===== src/rtl/foc_enc_tx.sv =====
// FOC transmit encoder: each 4-bit nibble maps to a 5-bit crosstalk-avoiding codeword.
// Registered output stage with a one-entry skid buffer, valid/ready on both sides.
module foc_enc_tx #(
   parameter int LANES = 2,
   parameter int CNT_W = 16
) (
   input  logic                 clk,
   input  logic                 rst_n,
   input  logic                 in_valid,
   output logic                 in_ready,
   input  logic [4*LANES-1:0]   in_data,
   output logic                 out_valid,
   input  logic                 out_ready,
   output logic [5*LANES-1:0]   out_data,
   input  logic                 cnt_clr,
   output logic [CNT_W-1:0]     word_cnt
);

   localparam logic [CNT_W-1:0] CNT_MAX = '1;

   function automatic logic [4:0] f_enc_nib(input logic [3:0] nib);
      logic [4:0] cw;
      case (nib)
         4'h0: cw = 5'b00000;
         4'h1: cw = 5'b00100;
         4'h2: cw = 5'b00001;
         4'h3: cw = 5'b00101;
         4'h4: cw = 5'b00011;
         4'h5: cw = 5'b00111;
         4'h6: cw = 5'b10011;
         4'h7: cw = 5'b10111;
         4'h8: cw = 5'b10000;
         4'h9: cw = 5'b10100;
         4'hA: cw = 5'b10001;
         4'hB: cw = 5'b10101;
         4'hC: cw = 5'b11000;
         4'hD: cw = 5'b11100;
         4'hE: cw = 5'b11001;
         4'hF: cw = 5'b11101;
         default: cw = 5'b00000;
      endcase
      return cw;
   endfunction

   logic [5*LANES-1:0] r_or_data;
   logic               r_or_vld;
   logic [5*LANES-1:0] r_sk_data;
   logic               r_sk_vld;
   logic [CNT_W-1:0]   r_cnt;

   logic [5*LANES-1:0] w_enc;
   logic               w_accept;
   logic               w_pop;

   always_comb begin
      w_enc = '0;
      for (int k = 0; k < LANES; k++) begin
         w_enc[5*k +: 5] = f_enc_nib(in_data[4*k +: 4]);
      end
   end

   // in_ready comes straight from the skid flag, so it never depends on out_ready.
   assign w_accept  = in_valid & ~r_sk_vld;
   assign w_pop     = r_or_vld & out_ready;

   // Data is only loaded on an accept, so a don't-care in_data while idle never reaches the bus.
   always_ff @(posedge clk or negedge rst_n) begin
      if (!rst_n) begin
         r_or_data <= '0;
         r_or_vld  <= 1'b0;
         r_sk_data <= '0;
         r_sk_vld  <= 1'b0;
      end else if (w_pop && r_sk_vld) begin
         r_or_data <= r_sk_data;
         r_sk_vld  <= 1'b0;
      end else if (w_accept && (!r_or_vld || w_pop)) begin
         r_or_data <= w_enc;
         r_or_vld  <= 1'b1;
      end else if (w_accept) begin
         r_sk_data <= w_enc;
         r_sk_vld  <= 1'b1;
      end else if (w_pop) begin
         r_or_vld  <= 1'b0;
      end
   end

   always_ff @(posedge clk or negedge rst_n) begin
      if (!rst_n) begin
         r_cnt <= '0;
      end else if (cnt_clr) begin
         r_cnt <= '0;
      end else if (w_pop && (r_cnt != CNT_MAX)) begin
         r_cnt <= r_cnt + 1'b1;
      end
   end

   assign in_ready  = ~r_sk_vld;
   assign out_valid = r_or_vld;
   assign out_data  = r_or_data;
   assign word_cnt  = r_cnt;

endmodule

===== config.mk =====
export PLATFORM = ihp-sg13g2
export DESIGN_NAME = foc_enc_tx
export DESIGN_NICKNAME = d
export VERILOG_FILES = /design/src/rtl/foc_enc_tx.sv
export SDC_FILE = /design/constraint.sdc
export NUM_CORES = 1
export LEC_CHECK = 0
export ABC_AREA = 1
export BUFFER_PORTS_ARGS = -buffer_cell sg13g2_buf_2
export CORE_ASPECT_RATIO = 0.8
export CORE_UTILIZATION = 57
export DETAILED_ROUTE_END_ITERATION = 16
export HOLD_SLACK_MARGIN = 0.12
export PLACE_DENSITY = 0.82
export SETUP_SLACK_MARGIN = 0.5
export SKIP_CTS_REPAIR_TIMING = 1
export SLEW_MARGIN = 10
export SYNTH_ARGS = -nofsm -noshare
export SYNTH_HDL_FRONTEND = slang
export SYNTH_SLANG_ARGS = --single-unit
export TNS_END_PERCENT = 5

===== constraint.sdc =====
create_clock -name clk -period 4.4 [get_ports clk]
set_input_delay 0.66 -clock clk [delete_from_list [all_inputs] [get_ports clk]]
set_output_delay 0.66 -clock clk [all_outputs]
set_load 0.03 [all_outputs]

=== Yosys cells after proc, flatten, opt, wreduce, memory -nomap -nowiden ===
Memories as Yosys holds them, arrays and structs flattened.
Cells that the tools add are included.

* Bits in registers: 38
* Memory bits (read-only): 160
* Input bits: 13
* Output and inout port bits: 28
* Word-level logic and storage cells: 38
* Memories: 2

* $add $sub $neg: 1
* Equality and inequality tests: 3
* Muxes and demuxes: 10
* Bitwise gates (word level): 5
* Reduce and logical (&&, ||, !) cells: 12

{| class="wikitable"
|+ Memory list
! name !! depth !! width !! read ports !! clocked after Yosys merged registers in !! wr ports !! line !! source
|-
| (name not given) || 16 || 5 || 1 || 0 || 0 || 23 || <nowiki>case (nib)</nowiki>
|-
| (name not given) || 16 || 5 || 1 || 0 || 0 || 23 ||
|}

{| class="wikitable"
|+ Operator list
! kind !! number
|-
| two-way mux 16 bit || 2
|-
| two-way mux 10 bit || 2
|-
| adder 16 x 1 -> 16 bit (second input constant) || 1
|-
| != test 16 bit (second input constant) || 1
|-
| nonzero test 2 bit || 4
|-
| two-way mux 1 bit || 6
|-
| AND reduction 3 bit || 2
|-
| logical AND 1 bit || 3
|-
| inverter 1 bit || 3
|-
| bitwise AND 1 bit || 2
|-
| != test 2 x 1 -> 1 bit (second input constant) || 1
|-
| != test 2 bit (second input constant) || 1
|-
| AND reduction 2 bit || 1
|-
| zero test 1 bit || 1
|-
| logical OR 1 bit || 1
|}

=== Logic depth before layout (Yosys ltp) ===
Gate-level depths: netlist of the first run.

* Depth in word-level cells: 5
* Gate-level depth with buffers: 12
* Depth with buffers taken out: 12

=== Least setup slack after synthesis of the first run ===
OpenSTA, ideal clock, no wires.

* Path kind: register -> register
* Start point: register r_cnt[0], in the netlist word_cnt[0]
* End point: register r_cnt[14], in the netlist word_cnt[14]
* Library setup time: 119 ps
* Data arrival time: 1585 ps
* Required time: 4281 ps
* Setup slack: 2696 ps
* Stages on the path, launching flop included: 13
* Buffers on the path: 1
* Path through: dfrbpq_1 > nand2_2 > nor3_2 > nand4_1 > nor3_2 > nand4_1 > nor3_2 > nand3_1 > nand2_2 > nand2_2 > buf_4 > nand2_1 > nand2_1

* Cells in the longest elaborated chain, start to end: 3

{| class="wikitable"
|+ Ends and longest elaborated chain
! element !! line !! source
|-
| start: declaration || 49 || <nowiki>logic [CNT_W-1:0] r_cnt;</nowiki>
|-
| start signal: assignment || 93 || <nowiki>r_cnt <= r_cnt + 1'b1;</nowiki>
|-
| adder 16 x 1 -> 16 bit / != test 16 bit (equally long branches) || 93, 92 ||
|-
| two-way mux 16 bit / logical AND 1 bit (equally long branches) || 92 || <nowiki>end else if (w_pop && (r_cnt != CNT_MAX)) begin</nowiki>
|-
| two-way mux 16 bit / nonzero test 2 bit (equally long branches) || -- ||
|}

Parallel ways exist; a longest one is shown, timed or not. The select of a mux whose other input is x is not followed.
A chain may end at the register's enable or synchronous reset.

=== Final worst setup path of the first run ===
* Start point: register r_cnt[0], in the netlist word_cnt[0]
* End point: register r_cnt[1], in the netlist word_cnt[1]

Same word-level chain as after synthesis.

==> qor.yml, run 1 <==
status: "finished, final reports clean"
wl_metal3_um: 2610
cp.arrival_ps: 2100
yosysSeqAreaShare_pct: 54.0
synth.distinct_cells: 20
antenna_found_initial: 0
nFillCells: 303
critPathCaptureType: "flop"
crit_required_ps: 4510
place_hpwl_um: 4610
cap_violations: 0
wire_per_inst_um: 20.7
setup_viol: 0
tns_ps: 0
syn_to_final_growth_pct: 16.3
cts_max_level: 3
critPathTopFamily: "simple AND/OR/NAND/NOR gates"
ys_warn_count: 1
p_leak_nw: 133
synth_comb_area_leader: "simple AND/OR/NAND/NOR gates"
irDropWorstVdd_mv: 1.72
antenna_left: 0
drc: 0
critPathSlowestCell: "dfrbpq_1"
rows: 18
routed_wl_um: 6050
routed_via_density: 5.60
yosys-mux-area-fraction_pct: 2.11
min_path_cells: 2
drt_pass1_iterations: 4
root_buffer: "buf_4"
path_clk_slew_ps: 40
synth_area_leaders: "dfrbpq_1 54%, nand2_1 12%, nand3_1 5.8%"
postPlaceCellArea_mm2: 0.00386
drive_above_1_share_pct: 18.8
io_buffers: 40
hold_viol: 0
max_freq_mhz: 503
vias: 1634
die_area_mm2: 0.0127
coreArea_mm2: 0.00588
wl_metal2_um: 3330
worst-path-buf-inv: 1
antenna_cells: 0
drv_fanout: 0
worstSkewPairLatency_ps: 220
syn_area_per_cell_um2: 14.9
r2r_setup_slack_ps: 2410
design_area_mm2: 0.00401
max_stage_delay_ps: 230
finClkSkew_ps: 5.42
cts.sinks: 38
synth_top_cell_by_area: "dfrbpq_1"
grt_usage_pct: 6.91
tritoncts: "done"
grt_overflow_total: 0
cts_buffers: 9
clock_path_buffers: 2
min_path_type: "flop to flop"
grt_pass1_wl_um: 9760
grt_pass1_vias: 1639
reg2reg_from: "word_cnt[0]$_DFFE_PN0P_"
synth_xor_area_share_pct: 0
worst-path-max-fanout: 8
whs_endpoint: "r_sk_data[8]$_DFFE_PN0P_"
r2r_end: "word_cnt[1]$_DFFE_PN0P_"
finalMaxSlewViolations: 0
worstMarginPinSlew_ps: 220
reg2reg_depth: 12
start_util_pct: 58.6
rsz0062_at_grt: "no"
yosysTopAreaCellShare_pct: 54.0
setup.worst_path.class: "flop to flop"
startpoint: "word_cnt[0]$_DFFE_PN0P_"
syn_inst: 232
die_height_um: 105
startpoint_type: "flop"
synth_nets: 245
gp_congestion: 0.472
synth_simple_gate_area_share_pct: 31.0
die_w_um: 122
ys_seq_elements: 38
io_pins: 41
taps: 0
power_density_mw_per_mm2: 255
dr_wl_metal4_um: 110
nets: 305
syn-cell-area_mm2: 0.00345
drt-initial-drc-count: 56
synth_compound_area_share_pct: 6.42
fin_crit_sh_pct: 45.2
grt_start_max_net_pins: 9
fin_crit_ps: 1990
min-delay-start: "r_sk_data[8]$_DFFE_PN0P_"
relSlewSlack_pct: 91.2
crit_chain: "nand2_2, nor3_2, nand4_1, nor3_2, nand4_1, nor3_2, nand3_1, nand2_2, nand2_2, buf_1, nand2_1, nand2_1"
[report_power, final]
group / switching (mW) / internal, mW / total [mW]
registers: 0.0349 / 0.603 / 0.638
clock network: 0.0763 / 0.0762 / 0.153
logic: 0.148 / 0.0825 / 0.231
[metal layers]
layer	part of all wire (%)	GRT usage, %
Metal5	0	0
Metal4	1.8	0
Metal3	43	10.6
Metal2	55	17.8
[registers in the layout, summed over array words and instances (netlist names)]
name / flops
r_sk_vld: 1
out_data: 10
r_sk_data: 10
word_cnt: 16
out_valid: 1
[Yosys cell counts]
cell       n
nor2_1    23
nor4_1     1
a21o_1     2
a21oi_1    7
nand4_1    3
buf_4      1
nand3_1   22
buf_1      5
nand2b_1   2
nand2_2    3
dfrbpq_1  38
inv_1     30
nor3_2     3
mux2_1     4
buf_2      1
nand2_1   58
o21ai_1   11
nor2b_1    1
a22oi_1    3
nor3_1    14
[through the flow]
stage	cells	setup slack (ps)	total power [mW]	util (%)	hold slack, ps
2_1_floorplan	232	2700	0.787	-	266
3_3_place_gp	281	2600	0.867	65.7	279
3_5_place_dp	281	2470	0.876	65.7	281
4_1_cts	292	2450	1.03	68.1	296
5_1_grt	292	2240	1.07	68.1	307
6_report	292	2410	1.02	68.1	293
[tightest hold or removal path: stages (launching register included)]
cell      delay, ps
dfrbpq_1        180
inv_1            30
a21oi_1          50
[cell usage in the layout (no fill, tap or decap)]
cell	instances
nand2_2	3
nor3_2	3
a21o_1	2
a21oi_1	7
a22oi_1	3
nor2_1	23
buf_2	40
nor4_1	1
nand3_1	22
inv_1	32
mux2_1	4
o21ai_1	11
dfrbpq_1	38
nand2b_1	2
nor3_1	14
buf_1	16
nand2_1	58
buf_4	9
nor2b_1	1
nand4_1	3
[logic make-up after synthesis]
| family | count (synthesis) |
|---|---|
| DFF | 38 |
| and+or+nand+nor | 130 |
| muxes | 4 |
| buffers and inverters | 37 |
| AOI/OAI and AO/OA | 23 |
[area by class of cell]
class / count / area, µm² / share of cell area, %
repair buffers: 56 / 479 / 12.0
inverters: 30 / 163 / 4.08
clock inverters: 2 / 10.9 / 0.272
multi-input cells: 157 / 1360 / 34.0
clock buffers: 9 / 131 / 3.26
flip-flops and latches: 38 / 1860 / 46.5
[how the worst max path moves through the flow]
stage | end | slack, ps | cells after the start
2_1_floorplan | word_cnt[14]$_DFFE_PN0P_ | 2700 | 12
3_3_place_gp | word_cnt[3]$_DFFE_PN0P_ | 2600 | 12
3_5_place_dp | word_cnt[1]$_DFFE_PN0P_ | 2470 | 12
4_1_cts | word_cnt[1]$_DFFE_PN0P_ | 2450 | 12
5_1_grt | word_cnt[6]$_DFFE_PN0P_ | 2240 | 12
6_report | word_cnt[1]$_DFFE_PN0P_ | 2410 | 12
Note: power is estimated with default switching activity, not from simulation.
==> run 2: changes to the inputs <==
--- a/config.mk
+++ b/config.mk
@@ -5,13 +5,13 @@
 export SDC_FILE = /design/constraint.sdc
 export NUM_CORES = 1
 export LEC_CHECK = 0
-export ABC_AREA = 1
+export ABC_AREA = 0
 export BUFFER_PORTS_ARGS = -buffer_cell sg13g2_buf_2
 export CORE_ASPECT_RATIO = 0.8
-export CORE_UTILIZATION = 57
+export CORE_UTILIZATION = 49
 export DETAILED_ROUTE_END_ITERATION = 16
 export HOLD_SLACK_MARGIN = 0.12
-export PLACE_DENSITY = 0.82
+export PLACE_DENSITY = 0.75
 export SETUP_SLACK_MARGIN = 0.5
 export SKIP_CTS_REPAIR_TIMING = 1
 export SLEW_MARGIN = 10
==> constraint.sdc (replaced) <==
create_clock -name clk -period 1.7 [get_ports clk]
set_input_delay 0.255 -clock clk [delete_from_list [all_inputs] [get_ports clk]]
set_output_delay 0.255 -clock clk [all_outputs]
set_load 0.03 [all_outputs]
==> qor.yml, run 2 <==
status: "finished, final reports clean"  # unchanged
fin_crit_sh_pct: 69.3  # was 45.2%
synth_nets: 200  # was 245
hold_viol: 0  # unchanged
r2r_setup_slack_ps: 520  # was 2410 ps
worstSkewPairLatency_ps: 230  # was 220 ps
startpoint_type: "flop"  # unchanged
finalMaxSlewViolations: 0  # unchanged
grt_start_max_net_pins: 9  # unchanged
p_total_mw: 2.65  # was 1.02 mW
cts_buffers: 9  # unchanged
final_cell_mix: "42 x buf_2, 32 x dfrbpq_1, 29 x buf_1, 26 x nand2_1, 16 x nor2_1"  # was 58 x nand2_1, 40 x buf_2, 38 x dfrbpq_1, 32 x inv_1, 23 x nor2_1
layout_commonest_cell: "buf_2"  # was nand2_1
die_area_mm2: 0.0139  # was 0.0127 mm²
rsz0062_at_grt: "yes"  # was no
reg2reg_depth: 6  # was 12
taps: 0  # unchanged
nFillCells: 378  # was 303
max_freq_mhz: 849  # was 503 MHz
critPathTopFamily: "simple AND/OR/NAND/NOR gates"  # unchanged
antenna_cells: 0  # unchanged
ys_seq_elements: 38  # unchanged
syn_inst: 187  # was 232
synth_commonest_cells: "38 x dfrbpq_1, 26 x nand2_1, 16 x nor2_1, 14 x a21oi_1, 14 x mux2_1"  # was 58 x nand2_1, 38 x dfrbpq_1, 30 x inv_1, 23 x nor2_1, 22 x nand3_1
min_path_cells: 3  # was 2
io_pins: 41  # unchanged
yosysTopAreaCellShare_pct: 55.4  # was 54.0%
antenna_found_initial: 0  # unchanged
min-delay-start: "in_data[4]"  # was r_sk_data[8]$_DFFE_PN0P_
gp_congestion: 0.484  # was 0.472
synth_most_common_cell: "dfrbpq_1"  # was nand2_1
die_height_um: 109  # was 105 µm
place_hpwl_um: 4480  # was 4610 µm
finClkSkew_ps: 8.34  # was 5.42 ps
worst-path-buf-inv: 2  # was 1
syn-cell-area_mm2: 0.00336  # was 0.00345 mm²
crit_chain: "nand4_1, buf_2, nor4_2, buf_1, nand2b_1, a21oi_1"  # was nand2_2, nor3_2, nand4_1, nor3_2, nand4_1, nor3_2, nand3_1, nand2_2, nand2_2, buf_1, nand2_1, nand2_1
syn_area_per_cell_um2: 18.0  # was 14.9 µm²
multi_input_area_mm2: 0.00138  # was 0.00136 mm²
coreArea_mm2: 0.00662  # was 0.00588 mm²
fin_ws_ps: 522  # was 2410 ps
setup_viol: 0  # unchanged
setup.worst_path.class: "flop to flop"  # unchanged
cap_violations: 0  # unchanged
grt_overflow_total: 0  # unchanged
rows: 19  # was 18
critPathCaptureType: "flop"  # unchanged
min_path_type: "input pin to flop"  # was flop to flop
drc: 0  # unchanged
drv_fanout: 0  # unchanged
synth_top_cell_by_area: "dfrbpq_1"  # unchanged
crit_required_ps: 1800  # was 4510 ps
r2r_end: "word_cnt[15]$_DFFE_PN0P_"  # was word_cnt[1]$_DFFE_PN0P_
p_leak_nw: 176  # was 133 nW
yosysSeqAreaShare_pct: 55.4  # was 54.0%
whs_endpoint: "out_data[7]$_DFFE_PN0P_"  # was r_sk_data[8]$_DFFE_PN0P_
clock_path_buffers: 2  # unchanged
seq_area_mm2: 0.00187  # was 0.00186 mm²
synth.distinct_cells: 26  # was 20
start_util_pct: 50.8  # was 58.6%
vias: 1508  # was 1634
critPathSlowestCell: "dfrbpq_2"  # was dfrbpq_1
grt_usage_pct: 6.32  # was 6.91%
relSlewSlack_pct: 91.3  # was 91.2%
reg2reg_from: "word_cnt[7]$_DFFE_PN0P_"  # was word_cnt[0]$_DFFE_PN0P_
worst-path-max-fanout: 6  # was 8
syn_to_final_growth_pct: 20.1  # was 16.3%
holdWs_ps: 231  # was 293 ps
drt_pass1_iterations: 4  # unchanged
largest_reg_flops: 16  # unchanged
tritoncts: "done"  # unchanged
cp.arrival_ps: 1280  # was 2100 ps
antenna_left: 0  # unchanged
grt_pass1_vias: 1637  # was 1639
drive_above_1_share_pct: 24.8  # was 18.8%
place_ws_ps: 406  # was 2470 ps
routed_via_density: 5.76  # was 5.60
cts_max_level: 3  # unchanged
drt-initial-drc-count: 60  # was 56
routed_wl_um: 5970  # was 6050 µm
irDropWorstVdd_mv: 4.43  # was 1.72 mV
worstMarginPinSlew_ps: 219  # was 220 ps
path_clk_slew_ps: 40  # about the same
ys_warn_count: 1  # unchanged
synth_area_leaders: "dfrbpq_1 55%, mux2_1 7.6%, nand2_1 5.6%"  # was dfrbpq_1 54%, nand2_1 12%, nand3_1 5.8%
fin_crit_ps: 1180  # was 1990 ps
power_density_mw_per_mm2: 657  # was 255 mW/mm²
root_buffer: "buf_4"  # unchanged
max_stage_delay_ps: 220  # was 230 ps
cts.sinks: 38  # unchanged
grt_pass1_wl_um: 9810  # was 9760 µm
io_buffers: 40  # unchanged
synthFlopType: "dfrbpq_1"  # unchanged
nets: 270  # was 305
wire_per_inst_um: 22.8  # was 20.7 µm
die_w_um: 128  # was 122 µm
tns_ps: 0  # unchanged
==> run 2: logic make-up (layout without fill, tap and decap cells) <==
logic type             count (synthesis)  after routing  share of synthesized area (%)
AND/OR/NAND/NOR                       90             90                           24.2
flip-flops                            38             38                           55.4
AO/OA/AOI/OAI                         30             30                           9.22
buffers and inverters                 15             90                           3.62
multiplexers                          14             14                           7.56
==> run 2: cell type report <==
| cell class | count | share of cell area, % |
|---|---|---|
| Sequential cell | 38 | 46.4 |
| Multi-Input combinational cell | 134 | 34.2 |
| Timing Repair Buffer | 67 | 14.1 |
| Clock buffer | 14 | 4.13 |
| Inverter | 7 | 0.943 |
| Clock inverter | 2 | 0.270 |
==> run 2: worst reg2reg max path, delay by kind of cell (launching register included) <==
family                 cells  stage delay (ps)
AND/OR/NAND/NOR            3              480
AO/OA/AOI/OAI              1               70
buffers and inverters      2              270
flip-flops                 1              220
==> run 2: worst max path at each step <==
stage | from | endpoint | slack [ps] | depth (start not counted)
floorplan | word_cnt[1]$_DFFE_PN0P_ | word_cnt[12]$_DFFE_PN0P_ | 500 | 5
global placement | word_cnt[10]$_DFFE_PN0P_ | word_cnt[5]$_DFFE_PN0P_ | 440 | 5
detailed placement | word_cnt[8]$_DFFE_PN0P_ | word_cnt[5]$_DFFE_PN0P_ | 410 | 5
CTS | word_cnt[10]$_DFFE_PN0P_ | word_cnt[5]$_DFFE_PN0P_ | 380 | 5
global route | word_cnt[7]$_DFFE_PN0P_ | word_cnt[15]$_DFFE_PN0P_ | 460 | 6
finish | word_cnt[7]$_DFFE_PN0P_ | word_cnt[15]$_DFFE_PN0P_ | 520 | 6
==> run 2: report_power, final <==
group | switching (mW) | internal, mW
clock | 0.212 | 0.230
sequential | 0.0915 | 1.57
combinational | 0.328 | 0.224
total | 0.631 | 2.02
==> run 2: per-layer routing <==
| metal | global-route usage [%] | wire length, µm |
|---|---|---|
| Metal2 | 15.4 | 3360 |
| Metal3 | 10.1 | 2500 |
| Metal5 | 0 | 0 |
| Metal4 | 0.331 | 113 |
==> run 2: stage by stage <==
step | util, % | area (µm²) | std cells
3_3_place_gp | 56.6 | 3750 | 233
4_1_cts | 59.3 | 3920 | 249
6_report | 61.0 | 4040 | 262
5_1_grt | 61.0 | 4040 | 262
2_1_floorplan | - | 3360 | 187
3_5_place_dp | 56.6 | 3750 | 233
==> run 3: changes to the inputs <==
--- a/config.mk
+++ b/config.mk
@@ -5,13 +5,13 @@
 export SDC_FILE = /design/constraint.sdc
 export NUM_CORES = 1
 export LEC_CHECK = 0
-export ABC_AREA = 0
+export ABC_AREA = 1
 export BUFFER_PORTS_ARGS = -buffer_cell sg13g2_buf_2
 export CORE_ASPECT_RATIO = 0.8
 export CORE_UTILIZATION = 49
 export DETAILED_ROUTE_END_ITERATION = 16
 export HOLD_SLACK_MARGIN = 0.12
-export PLACE_DENSITY = 0.75
+export PLACE_DENSITY = 0.74
 export SETUP_SLACK_MARGIN = 0.5
 export SKIP_CTS_REPAIR_TIMING = 1
 export SLEW_MARGIN = 10
==> constraint.sdc (replaced) <==
create_clock -name clk -period 1.03 [get_ports clk]
set_input_delay 0.1545 -clock clk [delete_from_list [all_inputs] [get_ports clk]]
set_output_delay 0.1545 -clock clk [all_outputs]
set_load 0.03 [all_outputs]
==> qor.yml, run 3 (same netlist as run 1, synthesis figures left out) <==
grt_overflow_total: 0  # unchanged
setup.worst_path.class: "flop to flop"  # unchanged
irDropWorstVdd_mv: 12.9  # was 4.43 mV
critPathSlowestCell: "dfrbpq_2"  # unchanged
antenna_found_initial: 0  # unchanged
grt_pass1_wl_um: 10900  # was 9810 µm
largest_reg_flops: 16  # unchanged
holdWs_ps: 122  # was 231 ps
critPathTopFamily: "simple AND/OR/NAND/NOR gates"  # unchanged
fin_ws_ps: -472  # was 522 ps
tritoncts: "done"  # unchanged
antenna_left: 0  # unchanged
worstMarginPinSlew_ps: 220  # was 219 ps
drt_pass1_iterations: 4  # unchanged
start_util_pct: 51.5  # was 50.8%
grt_pass1_vias: 1797  # was 1637
power_density_mw_per_mm2: 997  # was 657 mW/mm²
drv_fanout: 0  # unchanged
worstSkewPairLatency_ps: 230  # about the same
critPathCaptureType: "flop"  # unchanged
io_pins: 41  # unchanged
taps: 0  # unchanged
max_freq_mhz: 666  # was 849 MHz
syn_to_final_growth_pct: 47.1  # was 20.1%
seqPwrFrac_pct: 55.6  # was 62.5%
routed_via_density: 5.60  # was 5.76
min_path_cells: 2  # was 3
fin_crit_ps: 1500  # was 1180 ps
crit_required_ps: 1140  # was 1800 ps
coreArea_mm2: 0.00669  # was 0.00662 mm²
root_buffer: "buf_4"  # unchanged
drive_above_1_share_pct: 37.5  # was 24.8%
grt_start_max_net_pins: 9  # unchanged
cts.sinks: 38  # unchanged
crit_top_cell: "nor3_2"
startpoint: "word_cnt[2]$_DFFE_PN0P_"  # was word_cnt[7]$_DFFE_PN0P_
routed_wl_um: 7200  # was 5970 µm
cp.arrival_ps: 1610  # was 1280 ps
rows: 19  # unchanged
postPlaceCellArea_mm2: 0.00418  # was 0.00375 mm²
startpoint_type: "flop"  # unchanged
min_path_type: "input pin to flop"  # unchanged
p_leak_nw: 152  # was 176 nW
design_area_mm2: 0.00507  # was 0.00404 mm²
worst-path-max-fanout: 5  # was 6
gp_congestion: 0.472  # was 0.484
reg2reg_depth: 12  # was 6
setup_viol: 16  # was 0
vias: 1836  # was 1508
cts_max_level: 3  # unchanged
p_int_mw: 3.79  # was 2.02 mW
placed_cells: 313  # was 233
p_switching_mw: 1.26  # was 0.631 mW
crit_chain: "inv_1, nor3_2, nand4_1, nor3_2, nand4_1, nor3_2, nand3_1, nand2_2, nand2_2, buf_2, nand2_1, nand2_1"  # was nand4_1, buf_2, nor4_2, buf_1, nand2b_1, a21oi_1
drt-initial-drc-count: 68  # was 60
clock_path_buffers: 2  # unchanged
wire_per_inst_um: 22.0  # was 22.8 µm
violations: "setup timing"
antenna_cells: 0  # unchanged
final_cell_mix: "51 x nand2_1, 35 x buf_8, 28 x inv_1, 27 x buf_2, 23 x buf_1"  # was 42 x buf_2, 32 x dfrbpq_1, 29 x buf_1, 26 x nand2_1, 16 x nor2_1
cap_violations: 0  # unchanged
finalMaxSlewViolations: 0  # unchanged
cts_buffers: 9  # unchanged
grt_usage_pct: 7.05  # was 6.32%
die_area_mm2: 0.0142  # was 0.0139 mm²
crit_end: "word_cnt[14]$_DFFE_PN0P_"  # was word_cnt[15]$_DFFE_PN0P_
io_buffers: 40  # unchanged
switching_share_pct: 25.0  # was 23.8%
reg2reg_from: "word_cnt[2]$_DFFE_PN0P_"  # was word_cnt[7]$_DFFE_PN0P_
clockPowerShare_pct: 14.2  # was 16.7%
status: "finished, violations left"  # was finished, final reports clean
place_hpwl_um: 5290  # was 4480 µm
relSlewSlack_pct: 91.2  # was 91.3%
nets: 337  # was 270
cp.depth: 12  # was 6
r2r_end: "word_cnt[14]$_DFFE_PN0P_"  # was word_cnt[15]$_DFFE_PN0P_
max_stage_delay_ps: 190  # was 220 ps
drc: 0  # unchanged
hold_viol: 0  # unchanged
layout_commonest_cell: "nand2_1"  # was buf_2
r2r_setup_slack_ps: -470  # was 520 ps
die_w_um: 129  # was 128 µm
finClkSkew_ps: 6.68  # was 8.34 ps
rsz0062_at_grt: "yes"  # unchanged
worst-path-buf-inv: 2  # unchanged
path_clk_slew_ps: 40  # about the same
final_cell_count_no_fill: 328  # was 262
pwr-share-comb_pct: 30.2  # was 20.8%
fin_crit_sh_pct: 146  # was 69.3%
die_height_um: 110  # was 109 µm
-- run 3: layer usage --
layer   wire [µm]  share of wire (%)  track usage (%)
Metal5          0                  0                0
Metal3       3010                 42             11.3
Metal4        266                3.7            0.194
Metal2       3930                 55             17.3
-- run 3: worst register-to-register path, stage by stage (launching register included) --
cell and delay (ps):
dfrbpq_2 190, inv_1 40, nor3_2 100, nand4_1 150, nor3_2 130, nand4_1 170
nor3_2 120, nand3_1 130, nand2_2 90, nand2_2 70, buf_2 110, nand2_1 50
nand2_1 60
-- run 3: worst min-delay path by stage --
stage / start / endpoint / slack [ps]
after floorplan: rst_n / out_data[0]$_DFFE_PN0P_ / 250
after global placement: r_sk_data[8]$_DFFE_PN0P_ / r_sk_data[8]$_DFFE_PN0P_ / 280
after detailed placement: r_sk_data[8]$_DFFE_PN0P_ / r_sk_data[8]$_DFFE_PN0P_ / 280
after CTS: in_data[0] / r_sk_data[2]$_DFFE_PN0P_ / 110
after global routing: in_data[0] / r_sk_data[2]$_DFFE_PN0P_ / 100
final: in_data[0] / r_sk_data[2]$_DFFE_PN0P_ / 120
-- run 3: final cells by class --
type	instances	area, µm²
sequential	38	1900
fill	286	1620
multi-input combinational	157	1430
timing repair buffer	88	1400
inverter	30	171
clock buffer	13	160
clock inverter	2	10.9
-- run 3: power groups by stage --
stage	combinational, mW	clock, mW	sequential [mW]
after CTS	1.11	0.730	2.72
after detailed placement	1.10	0	2.74
final	1.53	0.718	2.81
after floorplan	0.440	0	2.93
after global routing	1.64	0.791	2.84
after global placement	1.08	0	2.73
-- run 3: metrics by stage --
stage                     power (mW)  setup WS [ps]  util (%)  setup TNS (ps)
after CTS                       4.56           -462      65.0           -6810
after global placement          3.81           -342      62.5           -5080
after detailed placement        3.84           -450      62.5           -6490
final                           5.05           -472      75.8           -6940
after global routing            5.27           -567      75.8           -8550
after floorplan                 3.37           -606         -           -9800
